**src/rtl/multiplexador_4to1.sv**
```systemverilog
// 4-to-1 bitwise data multiplexer with a combinational output, a registered
// copy gated by en, and a one-hot decode of the select lines.

module multiplexador_4to1_lane (
  input  logic       d0,
  input  logic       d1,
  input  logic       d2,
  input  logic       d3,
  input  logic [1:0] sel,
  output logic       y
);
  always_comb begin
    y = d0;
    case (sel)
      2'b00:   y = d0;
      2'b01:   y = d1;
      2'b10:   y = d2;
      2'b11:   y = d3;
      default: y = d0;
    endcase
  end
endmodule

module multiplexador_4to1 #(
  parameter int unsigned          WIDTH   = 1,
  parameter logic [WIDTH-1:0]     RST_VAL = '0
) (
  input  logic             clk,
  input  logic             rst,
  input  logic [WIDTH-1:0] d0,
  input  logic [WIDTH-1:0] d1,
  input  logic [WIDTH-1:0] d2,
  input  logic [WIDTH-1:0] d3,
  input  logic             s1,
  input  logic             s0,
  input  logic             en,
  output logic [WIDTH-1:0] y,
  output logic [WIDTH-1:0] y_r,
  output logic             y_r_valid,
  output logic [3:0]       sel_oh
);
  logic [1:0] sel;
  assign sel = {s1, s0};

  // One single-bit mux per data bit; selection is purely bitwise.
  for (genvar i = 0; i < int'(WIDTH); i++) begin : g_lane
    multiplexador_4to1_lane u_lane (
      .d0  (d0[i]),
      .d1  (d1[i]),
      .d2  (d2[i]),
      .d3  (d3[i]),
      .sel (sel),
      .y   (y[i])
    );
  end

  always_comb begin
    sel_oh      = '0;
    sel_oh[sel] = 1'b1;
  end

  // Reset wins over en; y_r_valid marks a capture since the last reset.
  always_ff @(posedge clk) begin
    if (rst) begin
      y_r       <= RST_VAL;
      y_r_valid <= 1'b0;
    end else if (en) begin
      y_r       <= y;
      y_r_valid <= 1'b1;
    end
  end
endmodule

```
**config.mk**
```make
export PLATFORM = ihp-sg13g2
export DESIGN_NAME = multiplexador_4to1
export DESIGN_NICKNAME = d
export VERILOG_FILES = /design/src/rtl/multiplexador_4to1.sv
export SDC_FILE = /design/constraint.sdc
export NUM_CORES = 1
export LEC_CHECK = 0
export BUFFER_PORTS_ARGS = -buffer_cell sg13g2_buf_2
export CAP_MARGIN = 20
export CORE_AREA = 24 24 87 90
export CTS_BUF_LIST = sg13g2_buf_16
export DETAILED_ROUTE_END_ITERATION = 8
export DIE_AREA = 0 0 111 114
export SLEW_MARGIN = 10
export SYNTH_ARGS = -nofsm -noshare
export SYNTH_HDL_FRONTEND = slang
export SYNTH_SLANG_ARGS = --single-unit
```
**constraint.sdc**
```tcl
create_clock -name clk -period 0.8 [get_ports clk]
set_input_delay 0.12 -clock clk [delete_from_list [all_inputs] [get_ports clk]]
set_output_delay 0.12 -clock clk [all_outputs]
set_load 0.05 [all_outputs]
```
==> impl_metrics.csv, run 1 <==
group,metric,value,unit
run_status,status,"finished clean",
worst_setup_path,path_common_cell,"buf_2",
logic_synthesis,synth.area.top_cells,"dfrbpq_1, mux4_1, nor2b_1",
final_layout,final_common_cell,"buf_2",
clock_tree,cts_sinks,2,
worst_setup_path,reg2reg_from,"y_r",
timing,fin_tns_setup,0,ps
logic_synthesis,netlist.area_leader.share,43.2,%
die,taps,0,
detailed_routing,wl_metal3,580,um
timing,slew_headroom,95.1,%
die,die_w,111,um
timing,drv_fanout,0,
clock_tree,cts_root_buffer,"buf_16",
worst_setup_path,r2r-end,"y_r",
placed_design,placedCellCount,29,
clock_tree,path_clk_slew,20,ps
final_layout,diodes,0,
logic_synthesis,synth_cells,13,
global_routing,antenna_found_initial,0,
logic_synthesis,ys_ff_latch,2,
placed_design,gp_congestion,0.546,
timing,worst_pin_slew,122,ps
timing,setup_viol,0,
hold_path,hold_class,"in -> reg",
power_and_ir_drop,peakVddDrop,869,uV
worst_setup_path,startpoint,"s1",
worst_setup_path,worst-r2r-setup-slack,310,ps
worst_setup_path,critPathSlowestCell,"mux4_1",
final_layout,nFillCells,291,
timing,fmax,1.35,GHz
worst_setup_path,timing_worst_setup_path_type,"in -> out",
power_and_ir_drop,leakage,209,nW
logic_synthesis,synth_cell_types,8,
timing,fin_crit_sh,92.7,%
timing,rsz0062_at_grt,"no",
power_and_ir_drop,power_density,1710,mW/mm2
logic_synthesis,syn_area_per_cell,17.4,um2
clock_tree,cts-buffers-inserted,3,
detailed_routing,wl_metal2,307,um
timing,fin_skew,0,ps
detailed_routing,drtPass1Iterations,1,
final_layout,final_cell_mix,"buf_2, nor2_1, nor2b_1, buf_16",
logic_synthesis,synthesis.area,227,um2
clock_tree,clockBufferDepth,2,
timing,min_period,741,ps
clock_tree,cts_htree_levels,1,
clock_tree,post-cts-setup-buffer-count,0,
worst_setup_path,crit_path_max_incr_delay,260,ps
global_routing,grt_max_degree,6,
detailed_routing,wl,887,um
final_layout,drive_above_1_share,62.5,%
die,dieArea,0.0127,mm2
logic_synthesis,yosysTopAreaCell,"dfrbpq_1",
final_layout,syn_to_final_growth,123,%
logic_synthesis,yosys_warnings,1,
worst_setup_path,cp.arrival,620,ps
die,die_h,114,um
final_layout,layout.cells.non_filler,32,
clock_tree,clkLatencyLatePin,110,ps
placed_design,place_ws,48.9,ps
worst_setup_path,cp-start-kind,"primary input",
detailed_routing,dr_total_vias,147,
clock_tree,cts-resized-gates,0,
detailed_routing,ant_nets,0,
placed_design,port_buffers,15,
clock_tree,postCtsHoldBufs,0,
detailed_routing,wire_per_inst,27.7,um
die,design.core.area,0.00380,mm2
worst_setup_path,reg2regPathDepth,3,
detailed_routing,via_per_inst,4.59,
worst_setup_path,worstPathCellList,"buf_2 > mux4_1 > buf_2",
flow_run,maxCapViolations,0,
die,rows,16,
die,ios,16,
global_routing,grt_usage,1.08,%
power_and_ir_drop,total_power,865,uW
detailed_routing,drc,0,
timing,final-hold-violation-count,0,
timing,drv_slew,0,
final_layout,layout.nets,43,
global_routing,grt_pass1_wl,1310,um
die,floorplan.initialDensity,5.96,%
timing,whs,137,ps
worst_setup_path,end_kind,"primary output",
hold_path,worst_hold_path.num_cells,2,
global_routing,grt_pass1_vias,163,
logic_synthesis,seq_area_frac_synth,43.2,%
clock_tree,cts_tree,"done",
worst_setup_path,crit_fanout,5,
worst_setup_path,required,680,ps
timing,fin_ws,58.7,ps
detailed_routing,dr_wl_metal4,0,um
worst_setup_path,cp-endpoint,"y",
detailed_routing,drtIter0Drc,0,
global_routing,grt_overflow,0,
layout make-up:
class / instances / area, um2 / share of cell area, %
multi-input cells: 10 / 122 / 24.0
flip-flops and latches: 2 / 98.0 / 19.4
tie cells: 2 / 14.5 / 2.87
repair buffers: 15 / 136 / 26.9
clock buffers: 3 / 136 / 26.9
power by group:
group          switching, mW  internal [mW]
clock                 0.0849          0.543
combinational         0.0586         0.0341
sequential           0.00193          0.143
stage by stage:
stage,instance area [um2],util [%]
5_1_grt,506,13.3
3_3_place_gp,370,9.73
4_1_cts,506,13.3
6_report,506,13.3
2_1_floorplan,234,-
3_5_place_dp,370,9.73
sequential cells by signal (all words and copies together) (netlist names):
signal,count
y_r_valid,1
y_r,1
Yosys cell counts:
master,number
nor2_1,3
nor2b_1,3
dfrbpq_1,2
a21oi_2,1
and2_1,1
mux4_1,1
nor2_2,1
tiehi,1
cell families after synthesis:
family          count (synthesis)  share of synthesized area [%]
simple gates                    8                           30.4
flops                           2                           43.2
compound gates                  1                           6.40
mux                             1                           16.8
other cells                     1                           3.20
routing by layer:
layer	GRT usage [%]	share of wire (%)	vias to the layer above
Metal4	0	0	0
Metal1	-	-	82
Metal5	0	0	-
Metal3	2.24	65	0
Metal2	2.01	35	65
how the worst min path moves through the flow:
stage,end,from,slack [ps]
after floorplan,y_r,rst,170
after global placement,y_r,rst,250
after detailed placement,y_r,rst,250
after CTS,y_r,rst,130
after global routing,y_r,rst,140
final,y_r,rst,140
worst max-delay path, delay by kind of cell:
kind | cells | cell delay [ps]
buffers and inverters | 2 | 250
multiplexers | 1 | 260
(Power assumes the default switching activity.)
==> inputs of run 2 (changes only) <==
--- a/config.mk
+++ b/config.mk
@@ -5,6 +5,7 @@
 export SDC_FILE = /design/constraint.sdc
 export NUM_CORES = 1
 export LEC_CHECK = 0
+export ABC_AREA = 1
 export BUFFER_PORTS_ARGS = -buffer_cell sg13g2_buf_2
 export CAP_MARGIN = 20
 export CORE_AREA = 24 24 87 90
==> impl_metrics.csv, run 2 <==
group,metric,value,unit
clock_tree,postCtsHoldBufs,0,
global_routing,grt_usage,1.27,%
timing,drv_slew,0,
timing,final-hold-violation-count,0,
power_and_ir_drop,p_sw_share,17.8,%
clock_tree,clkLatencyLatePin,110,ps
detailed_routing,wl,1040,um
worst_setup_path,critPathSlowestCell,"buf_2",
worst_setup_path,required,680,ps
power_and_ir_drop,power_frac_seq,16.6,%
detailed_routing,dr_total_vias,190,
die,die_w,111,um
detailed_routing,wire_per_inst,24.1,um
timing,rsz0062_at_grt,"no",
clock_tree,cts-buffers-inserted,3,
hold_path,hp-start,"rst",
worst_setup_path,cp.arrival,600,ps
logic_synthesis,synth.area.top_cells,"dfrbpq_1, nand2_2, nand3_1",
power_and_ir_drop,p_clk_share,71.8,%
timing,whs,126,ps
worst_setup_path,worst-r2r-setup-slack,310,ps
timing,fin_crit_sh,90.2,%
flow_run,maxCapViolations,0,
timing,setup_viol,0,
worst_setup_path,crit_family,"buffers and inverters",
logic_synthesis,synth_ff_type,"dfrbpq_1",
worst_setup_path,startpoint,"s1",
clock_tree,post-cts-setup-buffer-count,0,
final_layout,layout.cells.non_filler,43,
clock_tree,cts_tree,"done",
clock_tree,path_clk_slew,20,ps
power_and_ir_drop,peakVddDrop,1370,uV
die,dieArea,0.0127,mm2
die,die_h,114,um
timing,slew_headroom,95.0,%
global_routing,grt_max_degree,7,
die,design.core.area,0.00380,mm2
power_and_ir_drop,combinationalPowerShare,11.6,%
worst_setup_path,end_kind,"primary output",
final_layout,layout.nets,54,
worst_setup_path,path_common_cell,"buf_2",
die,floorplan.initialDensity,7.73,%
final_layout,diodes,0,
logic_synthesis,synthesis.area,294,um2
power_and_ir_drop,total_power,876,uW
worst_setup_path,worstPathCellList,"buf_2 > inv_4 > nand3_1 > nand2_2 > or2_1 > buf_2",
final_layout,syn_to_final_growth,95.1,%
worst_setup_path,timing_worst_setup_path_type,"in -> out",
logic_synthesis,synth_cells,24,
hold_path,hold_path_end,"y_r_valid",
logic_synthesis,ys_ff_latch,2,
worst_setup_path,crit_path_max_incr_delay,140,ps
clock_tree,cts_root_buffer,"buf_16",
global_routing,antenna_found_initial,0,
hold_path,worst_hold_path.num_cells,2,
timing,fin_tns_setup,0,ps
final_layout,top_regs,"y_r: 1 flops, y_r_valid: 1 flops",
power_and_ir_drop,power_density,1530,mW/mm2
placed_design,placedCellCount,40,
clock_tree,cts_sinks,2,
power_and_ir_drop,leakage,205,nW
global_routing,grt_pass1_wl,1570,um
timing,drv_fanout,0,
final_layout,seqCellArea,98.0,um2
logic_synthesis,synth_cell_types,14,
placed_design,port_buffers,15,
detailed_routing,drtPass1Iterations,3,
clock_tree,cts-resized-gates,0,
logic_synthesis,synth_most_common_cell,"inv_1",
placed_design,gp_congestion,0.453,
worst_setup_path,path_buf_inv,3,
worst_setup_path,crit_fanout,6,
timing,worst_pin_slew,125,ps
global_routing,grt_overflow,0,
run_status,status,"finished clean",
detailed_routing,drtIter0Drc,6,
worst_setup_path,cp-start-kind,"primary input",
worst_setup_path,reg2reg_from,"y_r",
final_layout,drive_above_1_share,60.5,%
final_layout,nFillCells,289,
timing,fin_skew,0,ps
power_and_ir_drop,p_int,720,uW
clock_tree,clockBufferDepth,2,
logic_synthesis,syn_area_per_cell,12.2,um2
die,ios,16,
detailed_routing,via_per_inst,4.42,
logic_synthesis,netlist.area_leader.share,33.3,%
die,taps,0,
detailed_routing,drc,0,
logic_synthesis,seq_area_frac_synth,33.3,%
worst_setup_path,reg2regPathDepth,3,
die,rows,16,
power_and_ir_drop,switching_power,156,uW
timing,min_period,722,ps
final_layout,multi_input_area,149,um2
final_layout,final_common_cell,"buf_2",
logic_synthesis,synthTopCellsByCount,"inv_1, nand2_2, nand3_1",
worst_setup_path,r2r-end,"y_r",
global_routing,grt_pass1_vias,219,
logic_synthesis,yosysTopAreaCell,"dfrbpq_1",
clock_tree,cts_htree_levels,1,
timing,fmax,1.39,GHz
logic_synthesis,yosys_warnings,1,
hold_path,hold_class,"in -> reg",
detailed_routing,ant_nets,0,
final_layout,final_cell_mix,"buf_2, inv_1, nand3_1, nand2_2, buf_16",
[run 2: cell families (layout without fill, tap and decap cells)]
group | after synthesis | in the layout | synth area share (%)
flops | 2 | 2 | 33.3
buf+inv | 6 | 24 | 13.6
simple gates | 13 | 13 | 44.4
other cells | 1 | 2 | 2.47
compound gates | 2 | 2 | 6.17
[run 2: power by group through the flow]
stage | Sequential, mW | Clock (mW) | Combinational (mW)
floorplan | 0.157 | 0 | 0.0500
global placement | 0.145 | 0 | 0.101
detailed placement | 0.146 | 0 | 0.103
CTS | 0.145 | 0.637 | 0.103
global route | 0.146 | 0.644 | 0.109
finish | 0.145 | 0.629 | 0.101
[run 2: worst max path at each step]
stage | to | slack [ps] | cells past startpoint
floorplan | y | 40 | 4
global placement | y | 90 | 6
detailed placement | y | 80 | 6
CTS | y | 70 | 6
global route | y | 30 | 6
finish | y | 80 | 6
[run 2: per-stage QoR]
step,utilization [%],setup WS [ps],area [um2]
global placement,11.5,85.9,437
finish,15.1,78.2,573
global route,15.1,25.8,573
detailed placement,11.5,75.2,437
floorplan,-,39.7,301
CTS,15.1,73.1,573
[run 2: metal layers]
layer,track usage (%),routed length (um),up-vias
Metal1,-,-,110
Metal2,4.05,794,80
Metal3,1.42,243,0
Metal4,0,0,0
Metal5,0,0,-
[run 2: worst register-to-register path, stage delays in order, from the launching register on]
cell and delay, ps:
dfrbpq_1 180, inv_1 30, a21oi_1 60, nor2b_2 100
[run 2: area by class of cell]
cell class / instances / area share (%)
sequential: 2 / 17.1
clock buffer: 3 / 23.7
timing repair buffer: 15 / 23.7
multi-input combinational: 15 / 25.9
tie: 2 / 2.53
inverter: 6 / 6.96
==> inputs of run 3 (changes only) <==
--- a/config.mk
+++ b/config.mk
@@ -12,6 +12,7 @@
 export CTS_BUF_LIST = sg13g2_buf_16
 export DETAILED_ROUTE_END_ITERATION = 8
 export DIE_AREA = 0 0 111 114
+export PLACE_DENSITY_LB_ADDON = 0.12
 export SLEW_MARGIN = 10
 export SYNTH_ARGS = -nofsm -noshare
 export SYNTH_HDL_FRONTEND = slang
==> impl_metrics.csv, run 3 (synthesis gave the netlist of run 2 again) <==
group,metric,value,unit
run_status,status,"finished clean",
worst_setup_path,cp.arrival,620,ps
detailed_routing,dr_total_vias,179,
detailed_routing,drc,0,
hold_path,hp-start,"rst",
detailed_routing,wl,1020,um
final_layout,drive_above_1_share,60.5,%
die,floorplan.initialDensity,7.73,%
die,die_w,111,um
global_routing,antenna_found_initial,0,
worst_setup_path,r2r-end,"y_r",
worst_setup_path,reg2regPathDepth,3,
die,dieArea,0.0127,mm2
clock_tree,cts_root_buffer,"buf_16",
global_routing,grt_usage,1.27,%
timing,fmax,1.36,GHz
global_routing,grt_pass1_wl,1500,um
timing,fin_crit_sh,92.1,%
timing,final-hold-violation-count,0,
power_and_ir_drop,leakage,204,nW
worst_setup_path,cp-start-kind,"primary input",
clock_tree,cts-buffers-inserted,3,
timing,fin_skew,0,ps
worst_setup_path,end_kind,"primary output",
placed_design,placed_area,437,um2
die,rows,16,
worst_setup_path,crit_fanout,6,
global_routing,grt_pass1_vias,209,
timing,whs,125,ps
detailed_routing,drtPass1Iterations,2,
clock_tree,clockBufferDepth,2,
timing,fin_ws,63.3,ps
final_layout,final_cell_area,573,um2
clock_tree,clkLatencyLatePin,110,ps
hold_path,hold_class,"in -> reg",
final_layout,final_cell_mix,"buf_2, inv_1, nand3_1, nand2_2, buf_16",
die,die_h,114,um
detailed_routing,via_per_inst,4.16,
clock_tree,cts_sinks,2,
detailed_routing,wire_per_inst,23.6,um
clock_tree,postCtsHoldBufs,0,
power_and_ir_drop,total_power,875,uW
worst_setup_path,reg2reg_from,"y_r",
final_layout,syn_to_final_growth,95.1,%
hold_path,worst_hold_path.num_cells,2,
clock_tree,cts_tree,"done",
timing,min_period,737,ps
global_routing,grt_max_degree,7,
detailed_routing,drtIter0Drc,4,
worst_setup_path,required,680,ps
placed_design,port_buffers,15,
detailed_routing,ant_nets,0,
placed_design,placedCellCount,40,
final_layout,layout.cells.non_filler,43,
timing,drv_slew,0,
clock_tree,cts-resized-gates,0,
placed_design,place_ws,59.2,ps
timing,slew_headroom,95.1,%
power_and_ir_drop,power_density,1530,mW/mm2
global_routing,grt_overflow,0,
final_layout,top_regs,"y_r: 1 flops, y_r_valid: 1 flops",
timing,worst_pin_slew,123,ps
clock_tree,post-cts-setup-buffer-count,0,
timing,setup_viol,0,
flow_run,maxCapViolations,0,
placed_design,hpwl,915,um
worst_setup_path,worst-r2r-setup-slack,310,ps
power_and_ir_drop,peakVddDrop,4660,uV
timing,rsz0062_at_grt,"no",
die,ios,16,
worst_setup_path,startpoint,"s1",
final_layout,final_util,15.1,%
timing,fin_tns_setup,0,ps
timing,drv_fanout,0,
placed_design,gp_congestion,0.453,
die,design.core.area,0.00380,mm2
worst_setup_path,timing_worst_setup_path_type,"in -> out",
die,taps,0,
final_layout,layout.nets,54,
final_layout,diodes,0,
hold_path,hold_path_end,"y_r_valid",
clock_tree,path_clk_slew,20,ps
clock_tree,cts_htree_levels,1,
final_layout,final_common_cell,"buf_2",
==> run 3: critical path, cell delays in order <==
cell and delay [ps]:
buf_2 100, nor2_2 80, nand2_2 50, nand2_2 40, or2_1 80, buf_2 150
==> run 3: power by group <==
part / total [mW] / switching (mW) / internal (mW)
sequential: 0.145 / 0.00193 / 0.143
clock: 0.629 / 0.0858 / 0.543
combinational: 0.101 / 0.0666 / 0.0343
total: 0.875 / 0.154 / 0.720
==> run 3: metal layers <==
metal	vias up	global-route usage [%]	wire [um]
Metal1	110	-	-
Metal3	0	0.853	150
Metal4	0	0	0
Metal2	69	4.78	865
Metal5	-	0	0
==> run 3: cell type report <==
type	instances	area (um2)
Tie cell	2	14.5
Sequential cell	2	98.0
Clock buffer	3	136
Inverter	6	39.9
Timing Repair Buffer	15	136
Fill cell	296	3230
Multi-Input combinational cell	15	149
==> run 3: how the worst max path moves through the flow <==
stage / end / cells after the start
2_1_floorplan: y / 4
3_3_place_gp: y / 6
3_5_place_dp: y / 6
4_1_cts: y / 6
5_1_grt: y / 5
6_report: y / 6
